## src/rtl/instr_mem_fetch.sv

```systemverilog
// Parametrised instruction memory with program-load port, one-cycle registered
// fetch response under valid/ready backpressure, and a saturating fetch counter.
module instr_mem_fetch #(
  parameter int WIDTH = 8,
  parameter int DEPTH = 16,
  parameter int AW    = $clog2(DEPTH),
  parameter int CNT_W = 16
) (
  input  logic             clk,
  input  logic             rst,
  input  logic             ld_en,
  input  logic [AW-1:0]    ld_addr,
  input  logic [WIDTH-1:0] ld_data,
  input  logic             req_valid,
  input  logic [AW-1:0]    req_addr,
  output logic             req_ready,
  output logic             resp_valid,
  output logic [WIDTH-1:0] resp_data,
  output logic             resp_err,
  input  logic             resp_ready,
  output logic [CNT_W-1:0] fetch_cnt
);

  // Storage survives rst; only power-up clears it.
  logic [WIDTH-1:0] mem_q [DEPTH] = '{default: '0};

  logic             resp_valid_q, resp_valid_d;
  logic [WIDTH-1:0] resp_data_q,  resp_data_d;
  logic             resp_err_q,   resp_err_d;
  logic [CNT_W-1:0] cnt_q,        cnt_d;

  logic ld_in_range, req_in_range, accept;

  // Zero-extend before comparing so non power-of-two depths are handled.
  assign ld_in_range  = ({{(32-AW){1'b0}}, ld_addr}  < 32'(DEPTH));
  assign req_in_range = ({{(32-AW){1'b0}}, req_addr} < 32'(DEPTH));

  assign req_ready = !rst && (!resp_valid_q || resp_ready);
  assign accept    = req_valid && req_ready;

  always_ff @(posedge clk) begin
    if (ld_en && ld_in_range) mem_q[ld_addr] <= ld_data;
  end

  always_comb begin
    resp_valid_d = resp_valid_q;
    resp_data_d  = resp_data_q;
    resp_err_d   = resp_err_q;
    cnt_d        = cnt_q;
    if (accept) begin
      resp_valid_d = 1'b1;
      resp_data_d  = req_in_range ? mem_q[req_addr] : '0;
      resp_err_d   = !req_in_range;
      cnt_d        = (cnt_q == {CNT_W{1'b1}}) ? cnt_q : cnt_q + CNT_W'(1);
    end else if (resp_ready) begin
      // Retired word stays on resp_data; consumers ignore it without resp_valid.
      resp_valid_d = 1'b0;
    end
  end

  always_ff @(posedge clk) begin
    if (rst) begin
      resp_valid_q <= 1'b0;
      resp_data_q  <= '0;
      resp_err_q   <= 1'b0;
      cnt_q        <= '0;
    end else begin
      resp_valid_q <= resp_valid_d;
      resp_data_q  <= resp_data_d;
      resp_err_q   <= resp_err_d;
      cnt_q        <= cnt_d;
    end
  end

  assign resp_valid = resp_valid_q;
  assign resp_data  = resp_data_q;
  assign resp_err   = resp_err_q;
  assign fetch_cnt  = cnt_q;

endmodule

```

## config.mk

```make
export PLATFORM = asap7
export DESIGN_NAME = instr_mem_fetch
export DESIGN_NICKNAME = d
export VERILOG_FILES = /design/src/rtl/instr_mem_fetch.sv
export SDC_FILE = /design/constraint.sdc
export NUM_CORES = 1
export LEC_CHECK = 0
export ABC_AREA = 0
export BUFFER_PORTS_ARGS = -buffer_cell BUFx4_ASAP7_75t_R
export CORE_ASPECT_RATIO = 1.5
export CORE_MARGIN = 0.5
export CORE_UTILIZATION = 35
export CORNER = WC
export DETAILED_ROUTE_END_ITERATION = 16
export GPL_TIMING_DRIVEN = 0
export PLACE_DENSITY = 0.54
export SLEW_MARGIN = 20
export SYNTH_ARGS = -nofsm -noshare
export SYNTH_HDL_FRONTEND = slang
export SYNTH_SLANG_ARGS = --single-unit
```

## constraint.sdc

```tcl
# times in ps, capacitances in fF
create_clock -name clk -period 380 [get_ports clk]
set_input_delay 19 -clock clk [delete_from_list [all_inputs] [get_ports clk]]
set_output_delay 19 -clock clk [all_outputs]
set_load 1 [all_outputs]
```

==> flow_summary.json, run 1 <==
{
  "outcome": "finished with violations",
  "violations": "negative setup slack",
  "route.m4.wl_um": 142,
  "critical-path-top-delay-family": "simple AND/OR/NAND/NOR gates",
  "die_w_um": 15.0,
  "cp.required_ps": 484,
  "power_density_mw_per_mm2": 9580,
  "coreArea_um2": 290,
  "synth-adder-area-share_pct": 0,
  "grt_pass1_wl_um": 4090,
  "fin_crit_sh_pct": 104,
  "avgSynthCellArea_um2": 0.128,
  "clock_sinks": 153,
  "synth_comb_area_leader": "simple AND/OR/NAND/NOR gates",
  "cts_buffers": 17,
  "drt_iter0_markers": 168,
  "fin_ws_ps": -15.4,
  "wl_per_cell_um": 2.56,
  "setup_viol_count_final": 9,
  "synthArstFlopShare_pct": 0,
  "worstMarginPinSlew_ps": 155,
  "dieArea_um2": 330,
  "syn_area_um2": 103,
  "clockPowerShare_pct": 31.5,
  "cp.buffers_inverters": 0,
  "grt-ovfl-total": 0,
  "htreeDepth": 4,
  "grt_start_max_net_pins": 17,
  "critPathMaxStageDelay_ps": 88,
  "hold_violations": 0,
  "syn-num-nets": 823,
  "insertion_delay_ps": 128,
  "yosysMostFrequentCell": "DFFHQNx1",
  "synth_top_area_share_pct": 43.3,
  "worstSetupEndpointType": "flop",
  "ir_drop_mv": 2.84,
  "rsz0062_at_grt": "true",
  "comb_power_share_pct": 21.4,
  "synth-seq-area-share_pct": 43.3,
  "nFillCells": 1517,
  "drc": 0,
  "fmax_mhz": 2530,
  "dp_hpwl_um": 1950,
  "dp.cells": 999,
  "wl_m3_um": 1570,
  "sw_frac_of_total_pct": 24.8,
  "clock_skew_ps": 6.82,
  "max-slew-margin-rel_pct": 51.6,
  "whs_ps": 7.30,
  "syn_to_final_growth_pct": 18.4,
  "clkTransAtPathRegs_ps": 24,
  "ys_seq_elements": 153,
  "crit_type": "reg2reg",
  "synth-simple-area-share_pct": 25.1,
  "p_leak_nw": 1490,
  "start_kind": "flop",
  "power_frac_seq_pct": 47.1,
  "die-height_um": 22.0,
  "via_per_inst": 6.90,
  "period_needed_ps": 395,
  "start_util_pct": 35.5,
  "wl_m2_um": 1020,
  "p_int_mw": 0.877,
  "antenna_cells": 0,
  "cts_max_path_buffers": 2,
  "drive_gt1_share_pct": 39.8,
  "synthFlopType": "DFFHQNx1",
  "final_max_slew_viol_count": 0,
  "synth-compound-area-share_pct": 24.0,
  "cts-root-buf": "BUFx4",
  "path_cells": "OR4x1, OR2x2, OR3x1, OR5x1, AOI21x1",
  "p_total_mw": 1.17,
  "drt-total-wl_um": 2780,
  "r2r_start": "fetch_cnt[2]",
  "cts_tree": "built",
  "ys_top_cells_by_area": "DFFHQNx1 (43%), AO21x1 (8.8%), NAND2x1 (8.2%)",
  "max_cap_violations": 0,
  "vias": 7498,
  "arrival_ps": 499,
  "p_switching_mw": 0.290,
  "port_buffers": 43,
  "hold_class": "in2reg",
  "netlist_instances": 802,
  "worst-path-max-fanout": 5,
  "fin_cells": 1087,
  "synth_xor_area_share_pct": 0.793,
  "holdCritStartpoint": "ld_data[6]",
  "grt_pass1_vias": 6778,
  "antenna_left": 0,
  "ios": 48,
  "gr-usage-all-layers_pct": 10.5,
  "final_area_um2": 122,
  "cpMaxStageDelayCell": "OR4x1",
  "nets": 941,
  "gp_congestion": 0.571,
  "crit_start": "fetch_cnt[2]",
  "yosysWarnings": 1,
  "dr.pass1.iters": 4,
  "synth_cell_types": 33,
  "place_area_um2": 112,
  "num_rows": 77,
  "ys_top_cells_by_count": "DFFHQNx1 (153), AO21x1 (103), NAND2x1 (97), OA21x2 (80)",
  "synth_top_area_cell": "DFFHQNx1"
}
## layer usage
metal | global-route usage (%) | vias up | part of all wire [%]
M1 | - | 2931 | -
M6 | 0 | 0 | 0
M7 | 0 | - | 0
M3 | 24.6 | 306 | 56
M4 | 1.97 | 33 | 5.1
M5 | 2.60 | 0 | 1.7
M2 | 21.4 | 4228 | 37
## what timing repair did
action | in CTS | in global routing
gates resized for setup | 6 | 6
pin swaps | 8 | 14
endpoints found under the hold margin | 55 | 0
hold buffers | 26 | 0
setup buffers | 23 | 7
setup endpoints to repair | 18 | 15
## cells by family after synthesis
kind of cell           count (synthesis)
AO/OA/AOI/OAI                        240
XOR/XNOR                               5
buffers and inverters                113
flip-flops                           153
other                                  1
AND/OR/NAND/NOR                      290
## worst reg2reg max path: stages (launching register included)
cell,delay (ps)
DFFHQNx1,82
OR4x1,88
OR2x2,53
OR3x1,52
OR5x1,76
AOI21x1,21
## final timing paths
check             cells after the start       endpoint  slack [ps]
setup / recovery                      5  fetch_cnt[12]         -15
hold / removal                        4   mem_q[13][6]           7
setup reg to reg                      5  fetch_cnt[12]         -15
hold reg to reg                       1  fetch_cnt[15]          84
## metrics by stage
step                      setup TNS [ps]  worst slack (ps)  utilization, %
final                              -61.6             -15.4            42.1
after detailed placement            -637             -45.5            38.6
after global routing                -159             -23.5            42.1
after floorplan                    -43.9             -15.3               -
after global placement              -604             -45.5            38.6
after CTS                          -87.6             -15.6            41.8
## layout make-up
type	instances	area [µm²]	area share [%]
Multi-Input combinational cell	535	51.4	42.2
Sequential cell	153	44.6	36.6
Timing Repair Buffer	99	8.66	7.10
Clock buffer	30	5.41	4.44
Buffer	61	4.88	4.01
Tap cell	154	4.49	3.68
Inverter	52	2.27	1.87
Clock inverter	2	0.146	0.120
Tie cell	1	0.0437	0.0359
## state kept, by name (all words and copies together), names as in the netlist
register	cells
resp_data	8
resp_valid	1
mem_q	128
fetch_cnt	16
## power groups by stage
stage | Clock [mW] | Combinational (mW) | Sequential, mW
2_1_floorplan | 0 | 0.206 | 0.553
3_3_place_gp | 0 | 0.241 | 0.562
3_5_place_dp | 0 | 0.242 | 0.562
4_1_cts | 0.372 | 0.249 | 0.550
5_1_grt | 0.385 | 0.262 | 0.554
6_report | 0.368 | 0.250 | 0.550
## cell usage in the layout, fill, tap and decap left out, types with 2 or more instances in the layout
cell type	n
BUFx10	23
AND3x2	2
OR5x2	2
BUFx4f	4
INVx3	2
AND4x1	5
AOI22x1	8
OAI21x1	5
BUFx2	104
AO21x1	102
NOR2x1	59
XNOR2x2	4
INVx1	52
NAND2x1	97
BUFx3	10
OR2x2	7
AO221x1	16
BUFx6f	4
DFFHQNx1	153
OAI22x1	4
AND3x1	24
AND2x2	59
OR5x1	4
OR4x1	2
OA21x2	80
OR3x1	24
AOI21x1	3
OR4x2	2
BUFx4	44
OA211x2	20
(Power assumes the default switching activity.)
==> inputs of run 2 (changes only) <==
--- a/config.mk
+++ b/config.mk
@@ -13,7 +13,7 @@
 export CORNER = WC
 export DETAILED_ROUTE_END_ITERATION = 16
 export GPL_TIMING_DRIVEN = 0
-export PLACE_DENSITY = 0.54
+export PLACE_DENSITY_LB_ADDON = 0.3
 export SLEW_MARGIN = 20
 export SYNTH_ARGS = -nofsm -noshare
 export SYNTH_HDL_FRONTEND = slang
==> run 2 against run 1 <==
  * The run still ends with negative setup slack unresolved
  * Fmax increased by 1.1%
  * Sequential cell count unchanged
  * Count of clock-buffer cells in the layout decreased by 6
  * Clock skew increased by 2.1 ps
  * Largest cell class unchanged
  * Cell area decreased by 0.25%
  * Via count decreased by 2.1%
  * Highest routed layer unchanged
==> flow_summary.json, run 2 (synthesis gave the netlist of run 1 again) <==
{
  "outcome": "finished with violations",
  "violations": "negative setup slack",
  "drc": 0,
  "worstMarginPinSlew_ps": 146,
  "antenna_left": 0,
  "via_per_inst": 6.76,
  "hold_violations": 0,
  "clkTransAtPathRegs_ps": 24,
  "gp_congestion": 0.581,
  "grt_pass1_wl_um": 3850,
  "top_usage_layer": "M3",
  "clock_sinks": 153,
  "drt_iter0_markers": 142,
  "hold_class": "in2reg",
  "cts_max_path_buffers": 2,
  "arrival_ps": 494,
  "path_cells": "OR4x1, OR2x2, OR3x1, OR5x1, AOI21x1",
  "grt_pass1_vias": 6777,
  "ir_drop_mv": 2.60,
  "insertion_delay_ps": 131,
  "start_util_pct": 35.5,
  "port_buffers": 43,
  "m4_usage_pct": 2.30,
  "grt-ovfl-total": 0,
  "vias": 7340,
  "utilization_pct": 42.0,
  "cts_tree": "built",
  "drt-total-wl_um": 2590,
  "worstSetupEndpointType": "flop",
  "grt_start_max_net_pins": 17,
  "cpMaxStageDelayCell": "OR4x1",
  "wl_per_cell_um": 2.39,
  "nets": 942,
  "critical-path-top-delay-family": "simple AND/OR/NAND/NOR gates",
  "p_total_mw": 1.14,
  "power_density_mw_per_mm2": 9400,
  "regMostFlops": "mem_q",
  "syn_to_final_growth_pct": 18.1,
  "final_common_cell": "DFFHQNx1",
  "final_max_slew_viol_count": 0,
  "num_rows": 77,
  "ios": 48,
  "critPathMaxStageDelay_ps": 85,
  "antenna_cells": 0,
  "period_needed_ps": 391,
  "layout_common_cells": "DFFHQNx1 (153), AO21x1 (102), BUFx2 (100)",
  "clock_skew_ps": 8.97,
  "whs_ps": 6.26,
  "dieArea_um2": 330,
  "cp.required_ps": 483,
  "cp.buffers_inverters": 0,
  "gr-usage-all-layers_pct": 9.76,
  "setup_viol_count_final": 4,
  "grt.m2_usage_pct": 20.1,
  "max_cap_violations": 0,
  "crit_type": "reg2reg",
  "comb_power_share_pct": 21.7,
  "dr.pass1.iters": 4,
  "die-height_um": 22.0,
  "cts-root-buf": "BUFx4",
  "p_leak_nw": 1490,
  "fin_ws_ps": -11.2,
  "largest_reg_flops": 128,
  "grtUsagem3_pct": 22.5,
  "p_switching_mw": 0.286,
  "nFillCells": 1504,
  "power_frac_seq_pct": 48.1,
  "fmax_mhz": 2560,
  "start_kind": "flop",
  "p_int_mw": 0.856,
  "worst-path-max-fanout": 5,
  "cts_buffers": 17,
  "coreArea_um2": 290,
  "die_w_um": 15.0,
  "rsz0062_at_grt": "true",
  "multiInputGateArea_um2": 51.4,
  "clockPowerShare_pct": 30.2,
  "sw_frac_of_total_pct": 25.0,
  "seq_area_um2": 44.6,
  "htreeDepth": 4,
  "drive_gt1_share_pct": 39.5,
  "dp_hpwl_um": 1840,
  "max-slew-margin-rel_pct": 54.5,
  "fin_crit_sh_pct": 103
}
run 2: changes by cell type in the layout (fill, tap and decap cells not counted):
| cell | change |
|---|---|
| BUFx10 | -4 |
| BUFx2 | -4 |
| INVx3 | +3 |
| BUFx3 | +2 |
| AND3x1 | +1 |
| AND3x2 | -1 |
| BUFx24 | +1 |
| BUFx4 | +1 |
| BUFx4f | -1 |
run 2: layout make-up:
class | instances | share of cell area, %
timing repair buffer | 103 | 7.47
sequential | 153 | 36.7
clock inverter | 5 | 0.300
buffer | 58 | 3.81
multi-input combinational | 535 | 42.3
inverter | 52 | 1.87
tap | 154 | 3.69
tie | 1 | 0.0360
clock buffer | 24 | 3.88
run 2: final timing paths:
check	slack [ps]	startpoint	cells after the start	end
worst max-delay path	-11	fetch_cnt[3]	5	fetch_cnt[12]
worst min-delay path	6	ld_addr[2]	5	mem_q[2][1]
worst max register to register	-11	fetch_cnt[3]	5	fetch_cnt[12]
worst min register to register	84	fetch_cnt[15]	1	fetch_cnt[15]
run 2: power groups by stage:
stage	Sequential, mW	Combinational, mW	Clock, mW
after floorplan	0.553	0.206	0
after CTS	0.550	0.247	0.348
final	0.550	0.248	0.345
after global placement	0.562	0.239	0
after global routing	0.555	0.260	0.359
after detailed placement	0.562	0.240	0
run 2: tightest hold or removal path, delay by kind of cell:
family	cells	cell delay, ps
buffers and inverters	2	56
and+or+nand+nor	1	25
AOI/OAI and AO/OA	2	57
run 2: per-stage QoR:
step	cell area [µm²]	instances	setup TNS, ps	worst slack, ps
floorplan	103	802	-43.9	-15.3
global placement	112	999	-444	-39.2
detailed placement	112	999	-474	-39.6
CTS	121	1078	-13.8	-7.24
global route	122	1085	-72.9	-14.8
finish	122	1085	-30.9	-11.2
run 2: timing repair:
action,CTS,global route
cloned,0,1
setup buffers,25,7
endpoints found under the hold margin,55,1
resized for setup,5,10
hold buffers,26,1
endpoints found under the setup margin,18,13
pin swaps,11,20
run 2: per-layer routing:
| metal | wire (µm) | vias up |
|---|---|---|
| M5 | 34 | 0 |
| M2 | 954 | 4078 |
| M6 | 0 | 0 |
| M4 | 150 | 29 |
| M1 | - | 2930 |
| M7 | 0 | - |
| M3 | 1450 | 303 |
==> inputs of run 3 (changes only) <==
--- a/config.mk
+++ b/config.mk
@@ -8,7 +8,7 @@
 export ABC_AREA = 0
 export BUFFER_PORTS_ARGS = -buffer_cell BUFx4_ASAP7_75t_R
 export CORE_ASPECT_RATIO = 1.5
-export CORE_MARGIN = 0.5
+export CORE_MARGIN = 1
 export CORE_UTILIZATION = 35
 export CORNER = WC
 export DETAILED_ROUTE_END_ITERATION = 16
==> constraint.sdc (replaced) <==
# times in ps, capacitances in fF
create_clock -name clk -period 490 [get_ports clk]
set_input_delay 24.5 -clock clk [delete_from_list [all_inputs] [get_ports clk]]
set_output_delay 24.5 -clock clk [all_outputs]
set_load 1 [all_outputs]
==> run 3 against run 2 <==
  * The flow now finishes without violations
  * Core utilization fell by 0.69 points
  * Hold slack improved by 4.1 ps
  * Highest routed layer unchanged
  * Largest cell class unchanged
  * Combinational power fell by 23%
  * Critical path depth rose by 2
  * Largest power group unchanged
  * Setup slack improved by 62 ps
==> flow_summary.json, run 3 (synthesis gave the netlist of run 1 again) <==
{
  "hold_class": "in2reg",
  "dp_hpwl_um": 1860,
  "nets": 912,
  "final_max_slew_viol_count": 0,
  "ff2ff_setup_slack_ps": 51,
  "port_buffers": 43,
  "nFillCells": 1478,
  "place_ws_ps": 57.6,
  "cts_max_path_buffers": 2,
  "coreArea_um2": 290,
  "via_per_inst": 6.88,
  "regMostFlops": "mem_q",
  "p_leak_nw": 1450,
  "fmax_mhz": 2280,
  "worstSetupEndpointType": "flop",
  "cts_tree": "built",
  "cts-root-buf": "BUFx4",
  "seq_area_um2": 44.6,
  "die_w_um": 16.0,
  "period_needed_ps": 439,
  "num_rows": 77,
  "rsz0062_at_grt": "false",
  "wl_per_cell_um": 2.42,
  "dr.pass1.iters": 4,
  "layout_common_cells": "DFFHQNx1 (153), AO21x1 (103), NAND2x1 (97)",
  "clkTransAtPathRegs_ps": 24,
  "ctsResizeCount": 0,
  "cts_buffers": 17,
  "grt_pass1_vias": 6630,
  "ir_drop_mv": 2.73,
  "drive_gt1_share_pct": 37.6,
  "utilization_pct": 41.3,
  "arrival_ps": 551,
  "setup_tns_ps": 0,
  "antenna_cells": 0,
  "gp_congestion": 0.591,
  "postCtsSetupBuffers": 0,
  "gr-usage-all-layers_pct": 8.49,
  "route.m4.wl_um": 146,
  "drt_iter0_markers": 185,
  "cp.required_ps": 602,
  "final_common_cell": "DFFHQNx1",
  "ios": 48,
  "insertion_delay_ps": 128,
  "grt_pass1_wl_um": 3800,
  "power_density_mw_per_mm2": 7630,
  "drt-total-wl_um": 2560,
  "clock_sinks": 153,
  "multiInputGateArea_um2": 51.4,
  "wl_m3_um": 1400,
  "dieArea_um2": 368,
  "max-slew-margin-rel_pct": 54.1,
  "crit_type": "reg2reg",
  "worst-path-max-fanout": 10,
  "dp.cells": 999,
  "setup_viol_count_final": 0,
  "htreeDepth": 4,
  "start_util_pct": 35.5,
  "worstMarginPinSlew_ps": 147,
  "outcome": "completed",
  "grt-ovfl-total": 0,
  "antenna_left": 0,
  "fin_crit_sh_pct": 89.7,
  "clock_skew_ps": 8.81,
  "drc": 0,
  "hold_violations": 0,
  "syn_to_final_growth_pct": 16.2,
  "start_kind": "flop",
  "vias": 7279,
  "fin_ws_ps": 50.7,
  "max_cap_violations": 0,
  "largest_reg_flops": 128,
  "wl_m2_um": 966,
  "die-height_um": 23.0,
  "fin_cells": 1058,
  "grt_start_max_net_pins": 17,
  "cts_hold_repair.buffers": 27
}
-- run 3: cell count changes in the layout (fill, tap and decap cells not counted), sizes merged --
cell	change
BUF	-27
-- run 3: layout make-up --
class / instances / share of cell area (%)
Buffer: 61 / 3.89
Clock buffer: 27 / 4.47
Clock inverter: 5 / 0.390
Inverter: 52 / 1.90
Multi-Input combinational cell: 535 / 42.9
Sequential cell: 153 / 37.3
Tap cell: 154 / 3.75
Tie cell: 1 / 0.0366
Timing Repair Buffer: 70 / 5.31
-- run 3: layer usage --
layer	up-vias	global-route usage, %	part of all wire [%]
M7	-	0	0
M6	0	0	0
M5	0	2.07	1.8
M4	37	1.87	5.7
M3	314	19.4	55
M2	4055	17.5	38
M1	2873	-	-
-- run 3: worst paths after layout --
| path | from | end | depth (start not counted) |
|---|---|---|---|
| max | resp_valid | fetch_cnt[15] | 7 |
| min | req_addr[3] | resp_data[3] | 4 |
| max reg2reg | resp_valid | fetch_cnt[15] | 7 |
| min reg2reg | fetch_cnt[12] | fetch_cnt[12] | 1 |
-- run 3: critical path, cell delays in order (launching register included) --
cell	delay (ps)
DFFHQNx1	91
NOR2x1	39
OR3x1	55
BUFx5	47
BUFx2	53
OR5x2	89
AOI21x1	20
BUFx2	29
-- run 3: report_power, final --
| part | switching [mW] | total, mW | internal, mW |
|---|---|---|---|
| combinational | 0.0727 | 0.190 | 0.117 |
| clock | 0.115 | 0.295 | 0.180 |
| sequential | 0.0401 | 0.427 | 0.386 |
| total | 0.228 | 0.912 | 0.683 |
-- run 3: per-stage QoR --
stage | hold WS [ps] | cell area [µm²] | power (mW)
finish | 10.3 | 120 | 0.912
floorplan | 37.2 | 103 | 0.589
CTS | 4.55 | 120 | 0.915
global placement | 53.8 | 112 | 0.622
detailed placement | 53.7 | 112 | 0.622
global route | 5.04 | 120 | 0.936
